==> src/rtl/seq_mult_16.sv <==
// seq_mult_16: 16x16 unsigned shift-add multiplier, 32-bit product.
// Borrows the shared external Adder_16 for every partial-product step.
module seq_mult_16 (
    input  logic        clk,
    input  logic        rst_n,
    input  logic        start,
    input  logic [15:0] A_in16,
    input  logic [15:0] B_in16,
    output logic        busy,
    output logic        done,
    output logic [31:0] Product_out32,
    output logic [15:0] Add_A_out16,
    output logic [15:0] Add_B_out16,
    output logic        Add_Carry_out,
    input  logic [15:0] Add_Sum_in16,
    input  logic        Add_Carry_in
);

    typedef enum logic [1:0] {
        IDLE = 2'd0,
        RUN  = 2'd1,
        DONE = 2'd2
    } state_t;

    state_t      state;
    state_t      state_nxt;
    logic [15:0] mcand;
    logic [31:0] p;
    logic [3:0]  cnt;
    logic [31:0] p_step;
    logic        last_step;

    // Adder result re-enters the top half; carry-out becomes the new MSB.
    assign p_step    = {Add_Carry_in, Add_Sum_in16, p[15:1]};
    assign last_step = (cnt == 4'd15);

    // State register
    always_ff @(posedge clk or negedge rst_n) begin
        if (!rst_n) begin
            state <= IDLE;
        end else begin
            state <= state_nxt;
        end
    end

    // Next-state logic
    always_comb begin
        state_nxt = state;
        unique case (state)
            IDLE: begin
                if (start) begin
                    state_nxt = RUN;
                end
            end
            RUN: begin
                if (last_step) begin
                    state_nxt = DONE;
                end
            end
            DONE: begin
                state_nxt = IDLE;
            end
            default: begin
                state_nxt = IDLE;
            end
        endcase
    end

    // Status and adder-drive outputs, decoded from state and registers
    always_comb begin
        busy          = 1'b0;
        done          = 1'b0;
        Add_A_out16   = 16'h0000;
        Add_B_out16   = 16'h0000;
        Add_Carry_out = 1'b0;
        unique case (state)
            IDLE: begin
                busy = 1'b0;
            end
            RUN: begin
                busy        = 1'b1;
                Add_A_out16 = p[31:16];
                Add_B_out16 = p[0] ? mcand : 16'h0000;
            end
            DONE: begin
                busy = 1'b1;
                done = 1'b1;
            end
            default: begin
                busy = 1'b0;
            end
        endcase
    end

    // Operand capture, shift-add steps and step counter
    always_ff @(posedge clk or negedge rst_n) begin
        if (!rst_n) begin
            mcand <= 16'h0000;
            p     <= 32'h0000_0000;
            cnt   <= 4'd0;
        end else begin
            unique case (state)
                IDLE: begin
                    if (start) begin
                        mcand <= A_in16;
                        p     <= {16'h0000, B_in16};
                        cnt   <= 4'd0;
                    end
                end
                RUN: begin
                    p   <= p_step;
                    cnt <= cnt + 4'd1;
                end
                default: begin
                    cnt <= cnt;
                end
            endcase
        end
    end

    // Result register: updated only as the final step completes
    always_ff @(posedge clk or negedge rst_n) begin
        if (!rst_n) begin
            Product_out32 <= 32'h0000_0000;
        end else if (state == RUN && last_step) begin
            Product_out32 <= p_step;
        end
    end

endmodule

==> config.mk <==
export PLATFORM = asap7
export DESIGN_NAME = seq_mult_16
export DESIGN_NICKNAME = d
export VERILOG_FILES = /design/src/rtl/seq_mult_16.sv
export SDC_FILE = /design/constraint.sdc
export NUM_CORES = 1
export LEC_CHECK = 0
export ABC_AREA = 1
export BUFFER_PORTS_ARGS = -buffer_cell BUFx2_ASAP7_75t_R
export CAP_MARGIN = 0
export CORE_UTILIZATION = 40
export CORNER = TC
export CTS_CLUSTER_SIZE = 10
export DETAILED_ROUTE_END_ITERATION = 8
export SLEW_MARGIN = 20
export SYNTH_ARGS = -nofsm -noshare
export SYNTH_HDL_FRONTEND = slang
export SYNTH_SLANG_ARGS = --single-unit
==> constraint.sdc <==
# times in ps, capacitances in fF
create_clock -name clk -period 330 [get_ports clk]
set_clock_uncertainty 20 [all_clocks]
set_input_delay 49.5 -clock clk [delete_from_list [all_inputs] [get_ports clk]]
set_output_delay 49.5 -clock clk [all_outputs]
set_load 2 [all_outputs]
==> flow_summary.json, run 1 <==
{
  "max-cap-violations": 0,
  "dr_total_vias": 4941,
  "yosys-top-cells-area": "DFFASRHQNx1 (50%), OAI21x1 (15%), NAND2x1 (6.7%)",
  "grtUsageTotal_pct": 8.22,
  "clockRootBuffer": "BUFx4",
  "drtIter0Drc": 73,
  "worst-path-max-fanout": 5,
  "final-setup-viol-count": 0,
  "pre_cts_slack_ps": 42.8,
  "die_width_um": 14.8,
  "initial_core_util_pct": 41.3,
  "timing_hold_violations_final": 0,
  "dp.cells": 732,
  "place_area_um2": 79.6,
  "final_cell_area_um2": 89.5,
  "status": "finished, final reports clean",
  "setup.worst_path.class": "reg2out",
  "yosys.area.top_type": "DFFASRHQNx1",
  "grt_pass1_vias": 4932,
  "syn2layout_area_growth_pct": 37.4,
  "finalCriticalPeriod_ps": 323,
  "ioPinCount": 119,
  "critPathMaxStageDelay_ps": 64,
  "power.density_nw_per_um2": 18300,
  "drtAntennaViolNets": 0,
  "clock_latency_ps": 65,
  "wl_m2_um": 501,
  "clock-sinks": 86,
  "syn_inst": 454,
  "slew_headroom_pct": 47.3,
  "diodes": 0,
  "slew_violations": 0,
  "synthArstFlopShare_pct": 100,
  "die_height_um": 14.8,
  "p_total_uw": 1640,
  "path_buf_inv": 4,
  "crit_path_end_kind": "output pin",
  "core_area_um2": 158,
  "cp.arrival_ps": 253,
  "cpMostUsedCell": "BUFx3",
  "wl_per_cell_um": 1.67,
  "cp.depth": 6,
  "syn_area_per_cell_um2": 0.144,
  "yosysWarnings": 1,
  "post-route-period-util_pct": 97.7,
  "drive_above_1_share_pct": 34.0,
  "totalWireLength_um": 1410,
  "yosysSeqAreaShare_pct": 50.0,
  "synth_top_area_share_pct": 50.0,
  "wl_m3_um": 700,
  "path_delay_family": "buffers and inverters",
  "slowest_stage": "DFFASRHQNx1",
  "grt_max_degree": 52,
  "worst_pin_slew_ps": 169,
  "critPathRequiredTime_ps": 261,
  "placement.io_buffers": 117,
  "ir_drop_mv": 3.95,
  "cts.reportedPaths.clkPinSlew_ps": 25,
  "final_common_cell": "BUFx2",
  "hpwl_um": 954,
  "tritoncts": "done",
  "nets": 800,
  "fin_util_pct": 56.8,
  "htree_levels": 3,
  "clock_path_buffers": 2,
  "drc": 0,
  "cts_buffers": 9,
  "path_cells": "BUFx3, INVx4, NOR2x2, BUFx3, AND3x1, BUFx2",
  "min_path_type": "in2reg",
  "startpoint_type": "register",
  "synth_flop_cell": "DFFASRHQNx1",
  "viasPerCell": 5.85,
  "setup_ws_ps": 7.49,
  "grt_first_pass_wirelength_um": 2270,
  "drtPass1Iterations": 3,
  "num_rows": 46,
  "whs_path_depth": 6,
  "rsz0062_at_grt": "true",
  "wl_m4_um": 135,
  "dieArea_um2": 218,
  "synthDistinctLibCells": 23,
  "routabilityCongestion": 0.530,
  "final_cell_count_no_fill": 845,
  "synth-seq-cells": 86,
  "worstRegToRegCells": 8,
  "syn-cell-area_um2": 65.2,
  "final_cell_mix": "BUFx2 (183), INVx1 (87), DFFASRHQNx1 (86), TIEHIx1 (86), OAI21x1 (84)",
  "grt_overflow": 0,
  "leakage_uw": 0.0626,
  "fmax_mhz": 3100
}
==> final timing paths <==
kind                            start                 to  slack (ps)
max in group asynchronous       rst_n  Product_out32[24]         208
min in group asynchronous       rst_n  Product_out32[23]          15
min reg2reg                  mcand[8]           mcand[8]          36
max reg2reg                  state[1]  Product_out32[24]          37
min                        B_in16[15]              p[15]          14
max                          state[1]     Add_B_out16[0]           7
==> registers in the layout, indices dropped and copies added, names as in the netlist <==
name           flops
p                 32
cnt                4
mcand             16
Product_out32     32
state              2
==> worst register-to-register path: stages, from the launching register on <==
cell and delay [ps]:
DFFASRHQNx1 66, BUFx3 28, INVx4 9, NOR2x2 17, BUFx3 23, BUFx3 19
NAND3x2 46, BUFx6f 43, OAI21x1 17
==> through the flow <==
step                      hold WS [ps]  TNS, ps
after floorplan                   8.34        0
after global placement            36.4        0
after detailed placement          36.9        0
after CTS                       0.0157    -1.92
after global routing              10.4    -43.5
final                             13.6        0
==> where the power goes <==
part	switching (uW)	total, uW	internal (uW)
Combinational	473	837	365
Sequential	100	607	506
Clock	109	197	87.9
==> cell usage after synthesis, drive strengths merged (2+ instances only) <==
cell type and instances:
NAND2 51, OAI21 84, AND3 17, AOI21 18
INV 89, OA21 2, DFFASRHQN 86, NOR2 38
OAI22 16, BUF 31, AO21 17
==> logic make-up (layout without fill, tap and decap cells) <==
kind of cell / count (synthesis) / count (layout) / share of synthesized area, %
other: 2 / 87 / 0.134
AO/OA/AOI/OAI: 137 / 137 / 24.4
flip-flops: 86 / 86 / 50.0
AND/OR/NAND/NOR: 108 / 108 / 15.1
XOR/XNOR: 1 / 1 / 0.246
buffers and inverters: 120 / 334 / 10.1
==> metal layers <==
metal  share of wire [%]  GRT usage [%]
M5                   5.2           3.32
M4                   9.6           3.14
M3                    50           16.8
M6                     0              0
M2                    36           17.0
M7                     0              0
==> what timing repair did <==
| item | in CTS | in global routing |
|---|---|---|
| setup buffers | 6 | 3 |
| gates cloned | 2 | 1 |
| pin swaps | 1 | 2 |
| endpoints found under the setup margin | 33 | 33 |
| gates resized for setup | 4 | 27 |
| hold buffers | 77 | 8 |
| endpoints found under the hold margin | 99 | 15 |
==> layout make-up <==
cell class	instances	area (um^2)
Fill cell	862	68.1
Clock buffer	12	1.47
Clock inverter	4	0.335
Inverter	89	3.98
Sequential cell	86	32.6
Tie cell	87	3.81
Tap cell	92	2.68
Multi-Input combinational cell	246	26.0
Timing Repair Buffer	229	18.7
(Power assumes the default switching activity.)
==> run 2: changes to the inputs <==
- PLACE_DENSITY: unset -> 0.66
- clock period: 330 -> 284 ps (I/O delays scaled with it)
==> run 2 against run 1 <==
Net effect:
- the run now ends with setup timing unresolved
- non-clock buffer count grew 34
- register-to-register slack lost 30 ps
- worst hold slack lost 6.1 ps
- global-route usage grew 0.20 points
- cell count grew 3.9%
- critical path depth shrank 1
- critical path type unchanged
==> flow_summary.json, run 2 (synthesis results as in run 1) <==
{
  "top_layer_used": "M5",
  "slew_violations": 0,
  "routabilityCongestion": 0.537,
  "dp.cells": 737,
  "hpwl_um": 954,
  "drive_above_1_share_pct": 37.4,
  "syn2layout_area_growth_pct": 44.7,
  "clockRootBuffer": "BUFx4",
  "pre_cts_slack_ps": 14.4,
  "cts.reportedPaths.clkPinSlew_ps": 27,
  "drc": 0,
  "ir_drop_mv": 4.69,
  "viasPerCell": 5.93,
  "initial_core_util_pct": 41.3,
  "final-setup-viol-count": 34,
  "grt_max_degree": 87,
  "ff_latch_area_um2": 32.6,
  "placement.io_buffers": 117,
  "setup_ws_ps": -36.3,
  "clock_latency_ps": 65,
  "cp.arrival_ps": 258,
  "rr_endpoint": "Product_out32[19]",
  "rr_startpoint": "state[1]",
  "wl_m3_um": 727,
  "startpoint_type": "register",
  "reg2reg_slack_ps": 6,
  "grt_overflow": 0,
  "status": "complete, but fails checks",
  "dieArea_um2": 218,
  "drtAntennaViolNets": 0,
  "num_rows": 46,
  "multi_input_area_um2": 26.3,
  "p_total_uw": 2050,
  "finalCriticalPeriod_ps": 320,
  "grt_first_pass_wirelength_um": 2340,
  "grt_pass1_vias": 5021,
  "wl_per_cell_um": 1.68,
  "power.density_nw_per_um2": 21700,
  "reg_top3": "Product_out32: 32 flops, p: 32 flops, mcand: 16 flops",
  "max-cap-violations": 0,
  "clock_path_buffers": 2,
  "worstRegToRegCells": 8,
  "critPathCapture": "Add_A_out16[2]",
  "die_height_um": 14.8,
  "totalWireLength_um": 1470,
  "core_area_um2": 158,
  "fmax_mhz": 3120,
  "setup_tns_ps": -1034,
  "worst-path-max-fanout": 7,
  "cts_buffers": 9,
  "timing_hold_violations_final": 0,
  "nets": 834,
  "final_cell_mix": "BUFx2 (168), INVx1 (87), DFFASRHQNx1 (86), TIEHIx1 (86), OAI21x1 (84)",
  "fillers": 804,
  "final_common_cell": "BUFx2",
  "diodes": 0,
  "worst_pin_slew_ps": 189,
  "wl_m2_um": 542,
  "startpoint": "state[1]",
  "min_path_type": "in2reg",
  "drtPass1Iterations": 4,
  "final_cell_count_no_fill": 878,
  "ioPinCount": 119,
  "wl_m4_um": 135,
  "tritoncts": "done",
  "die_width_um": 14.8,
  "leakage_uw": 0.0718,
  "post-route-period-util_pct": 113,
  "setup.worst_path.class": "reg2out",
  "drtIter0Drc": 102,
  "critPathRequiredTime_ps": 221,
  "violations": "setup timing",
  "clock-sinks": 86,
  "slew_headroom_pct": 41.0,
  "htree_levels": 3,
  "whs_path_depth": 6,
  "dr_total_vias": 5203,
  "crit_path_end_kind": "output pin",
  "rsz0062_at_grt": "true",
  "grtUsageTotal_pct": 8.42
}
run 2: cell types whose count changed in the layout (fill, tap and decap cells not counted), sizes merged:
cell  change
BUF      +36
INV       -3
run 2: power breakdown:
group          internal (uW)  leakage [uW]  switching (uW)
logic                    520        0.0541             582
clock network            119       0.00243             120
registers                589        0.0152             120
run 2: routing by layer:
layer,GRT usage [%],up-vias
M7,0,-
M6,0,0
M5,3.34,0
M4,2.71,80
M3,17.0,285
M2,18.2,2857
M1,-,1981
run 2: layout make-up:
cell class,instances,share of cell area (%)
inverters,89,4.21
flip-flops and latches,86,34.6
clock buffers,14,1.89
clock inverters,1,0.108
well taps,92,2.85
repair buffers,263,24.5
tie cells,87,4.04
multi-input cells,246,27.8
run 2: how the worst min path moves through the flow:
stage | to | startpoint | slack [ps]
floorplan | Product_out32[0] | rst_n | 1
global placement | mcand[11] | mcand[11] | 36
detailed placement | mcand[6] | mcand[6] | 37
CTS | Product_out32[3] | rst_n | 3
global route | mcand[3] | A_in16[3] | 6
finish | p[15] | B_in16[15] | 7
run 2: through the flow:
step | cell area (um^2) | utilization [%] | hold WS (ps)
after floorplan | 68.9 | - | 1.44
after CTS | 91.2 | 57.9 | 2.57
after detailed placement | 79.8 | 50.7 | 36.6
final | 94.3 | 59.8 | 7.46
after global routing | 94.3 | 59.8 | 6.05
after global placement | 79.8 | 50.7 | 36.4
run 2: what timing repair did:
item                       in CTS  in global routing
gates cloned                    4                  3
hold buffers                   83                  1
gates resized for setup        62                 20
setup endpoints to repair      34                 72
hold endpoints to repair      151                  6
pin swaps                       2                  3
setup buffers                  16                 23
run 2: worst max-delay path, cell delays in order (launching register included):
cell         delay (ps)
DFFASRHQNx1          76
BUFx3                29
NAND2x2              22
BUFx6f               28
NOR2x1               12
BUFx3                22
==> run 3: changes to the inputs <==
- CTS_BUF_LIST: unset -> BUFx8_ASAP7_75t_R
- PLACE_DENSITY: 0.66 -> unset
- clock period: 284 -> 345 ps (I/O delays scaled with it)
==> run 3 against run 2 <==
Net effect:
- the flow now finishes without violations
- first-iteration DRC count increased by 2.0%
- sequential share of layout area increased by 4.0 points
- critical path depth down 1
- power is 24% lower
- utilization is 6.2 points lower
- global-route usage down 0.63 points
- flip-flop and latch count stayed put
- final area shrank 10%
- die area unchanged
- clock power down 7%
- critical endpoint is now Add_A_out16[14]
- largest power group unchanged
==> flow_summary.json, run 3 (synthesis results as in run 1) <==
{
  "worst_pin_slew_ps": 197,
  "setup_tns_ps": 0,
  "cts_buffers": 9,
  "setup.worst_path.class": "reg2out",
  "drtPass1Iterations": 3,
  "fillers": 881,
  "routabilityCongestion": 0.542,
  "clock_latency_ps": 54,
  "clock_path_buffers": 2,
  "syn2layout_area_growth_pct": 29.8,
  "power_frac_seq_pct": 37.6,
  "whs_ps": 10.7,
  "p_sw_uw": 644,
  "power.density_nw_per_um2": 18300,
  "startpoint_type": "register",
  "cp.arrival_ps": 255,
  "dr_total_vias": 4798,
  "timing_hold_violations_final": 0,
  "critPathRequiredTime_ps": 273,
  "viasPerCell": 6.10,
  "totalWireLength_um": 1360,
  "rsz0062_at_grt": "false",
  "cts.reportedPaths.clkPinSlew_ps": 18,
  "clockRootBuffer": "BUFx8",
  "power.share.clock_pct": 14.3,
  "drtIter0Drc": 104,
  "clock-sinks": 86,
  "p_total_uw": 1550,
  "max-cap-violations": 0,
  "pre_cts_slack_ps": 25.4,
  "slew_violations": 0,
  "num_rows": 46,
  "initial_core_util_pct": 41.3,
  "core_area_um2": 158,
  "grt_pass1_vias": 4657,
  "final-setup-viol-count": 0,
  "tritoncts": "done",
  "final_cell_mix": "BUFx2 (152), INVx1 (87), DFFASRHQNx1 (86), TIEHIx1 (86), OAI21x1 (84)",
  "drtAntennaViolNets": 0,
  "leakage_uw": 0.0555,
  "min_path_type": "in2reg",
  "grt_first_pass_wirelength_um": 2170,
  "p_comb_share_pct": 48.1,
  "grtUsageTotal_pct": 7.80,
  "worst-path-max-fanout": 24,
  "drc": 0,
  "dieArea_um2": 218,
  "grt_overflow": 0,
  "nets": 742,
  "internal_power_uw": 907,
  "diodes": 0,
  "post-route-period-util_pct": 94.8,
  "final_common_cell": "BUFx2",
  "crit_path_end_kind": "output pin",
  "wl_per_cell_um": 1.73,
  "status": "finished, final reports clean",
  "finalCriticalPeriod_ps": 327,
  "ir_drop_mv": 3.71,
  "switching_share_pct": 41.5,
  "placement.io_buffers": 117,
  "die_width_um": 14.8,
  "reg_top3": "Product_out32: 32 flops, p: 32 flops, mcand: 16 flops",
  "setup_ws_ps": 18.0,
  "die_height_um": 14.8,
  "grt_max_degree": 63,
  "slew_headroom_pct": 38.3,
  "ioPinCount": 119,
  "drive_above_1_share_pct": 28.5,
  "hpwl_um": 930,
  "htree_levels": 3,
  "fmax_mhz": 3060
}
## run 3: cell types whose count changed in the layout (fill, tap and decap cells not counted), sizes merged
cell / delta
INV: +4
BUF: -96
NOR2: +1
## run 3: final timing paths
kind	cells after the start	slack (ps)	from	end
max	4	18	state[1]	Add_A_out16[14]
max reg2reg	4	45	state[1]	Product_out32[17]
min	5	11	B_in16[15]	p[15]
min in group asynchronous	3	15	rst_n	Product_out32[9]
min reg2reg	1	36	mcand[12]	mcand[12]
max in group asynchronous	4	195	rst_n	Product_out32[26]
## run 3: metrics by stage
stage | utilization [%] | area [um^2] | cells
after floorplan | - | 68.9 | 539
after global placement | 50.1 | 79.0 | 730
after detailed placement | 50.1 | 79.0 | 730
after CTS | 53.4 | 84.2 | 784
after global routing | 53.7 | 84.6 | 787
final | 53.7 | 84.6 | 787
## run 3: final cells by class
type / instances / area [um^2] / share of cell area (%)
clock buffers: 11 / 1.92 / 2.28
clock inverters: 5 / 0.394 / 0.465
inverters: 89 / 3.97 / 4.69
multi-input cells: 247 / 26.1 / 30.9
flip-flops and latches: 86 / 32.6 / 38.5
well taps: 92 / 2.68 / 3.17
tie cells: 87 / 3.81 / 4.50
repair buffers: 170 / 13.1 / 15.5
## run 3: power groups by stage
stage	Combinational, uW	Sequential (uW)	Clock, uW
3_3_place_gp	726	590	0
5_1_grt	792	592	235
6_report	746	583	222
3_5_place_dp	732	592	0
2_1_floorplan	560	579	0
4_1_cts	749	584	227
## run 3: what timing repair did
action | in CTS | in global routing
setup buffers | 3 | 0
gates cloned | 0 | 2
endpoints found under the setup margin | 14 | 30
endpoints found under the hold margin | 62 | 1
resized for setup | 0 | 3
hold buffers | 35 | 1
pin swaps | 0 | 1
## run 3: routing by layer
layer | wire length, um | track usage, % | part of all wire (%)
M6 | 0 | 0 | 0
M5 | 67 | 3.06 | 4.9
M3 | 656 | 15.6 | 48
M7 | 0 | 0 | 0
M4 | 120 | 2.73 | 8.8
M2 | 516 | 16.8 | 38
## run 3: worst max-delay path: stages, from the launching register on
cell and delay [ps]:
DFFASRHQNx1 82, NAND2x2 32, BUFx12 38, NOR2x1 16, BUFx2 24
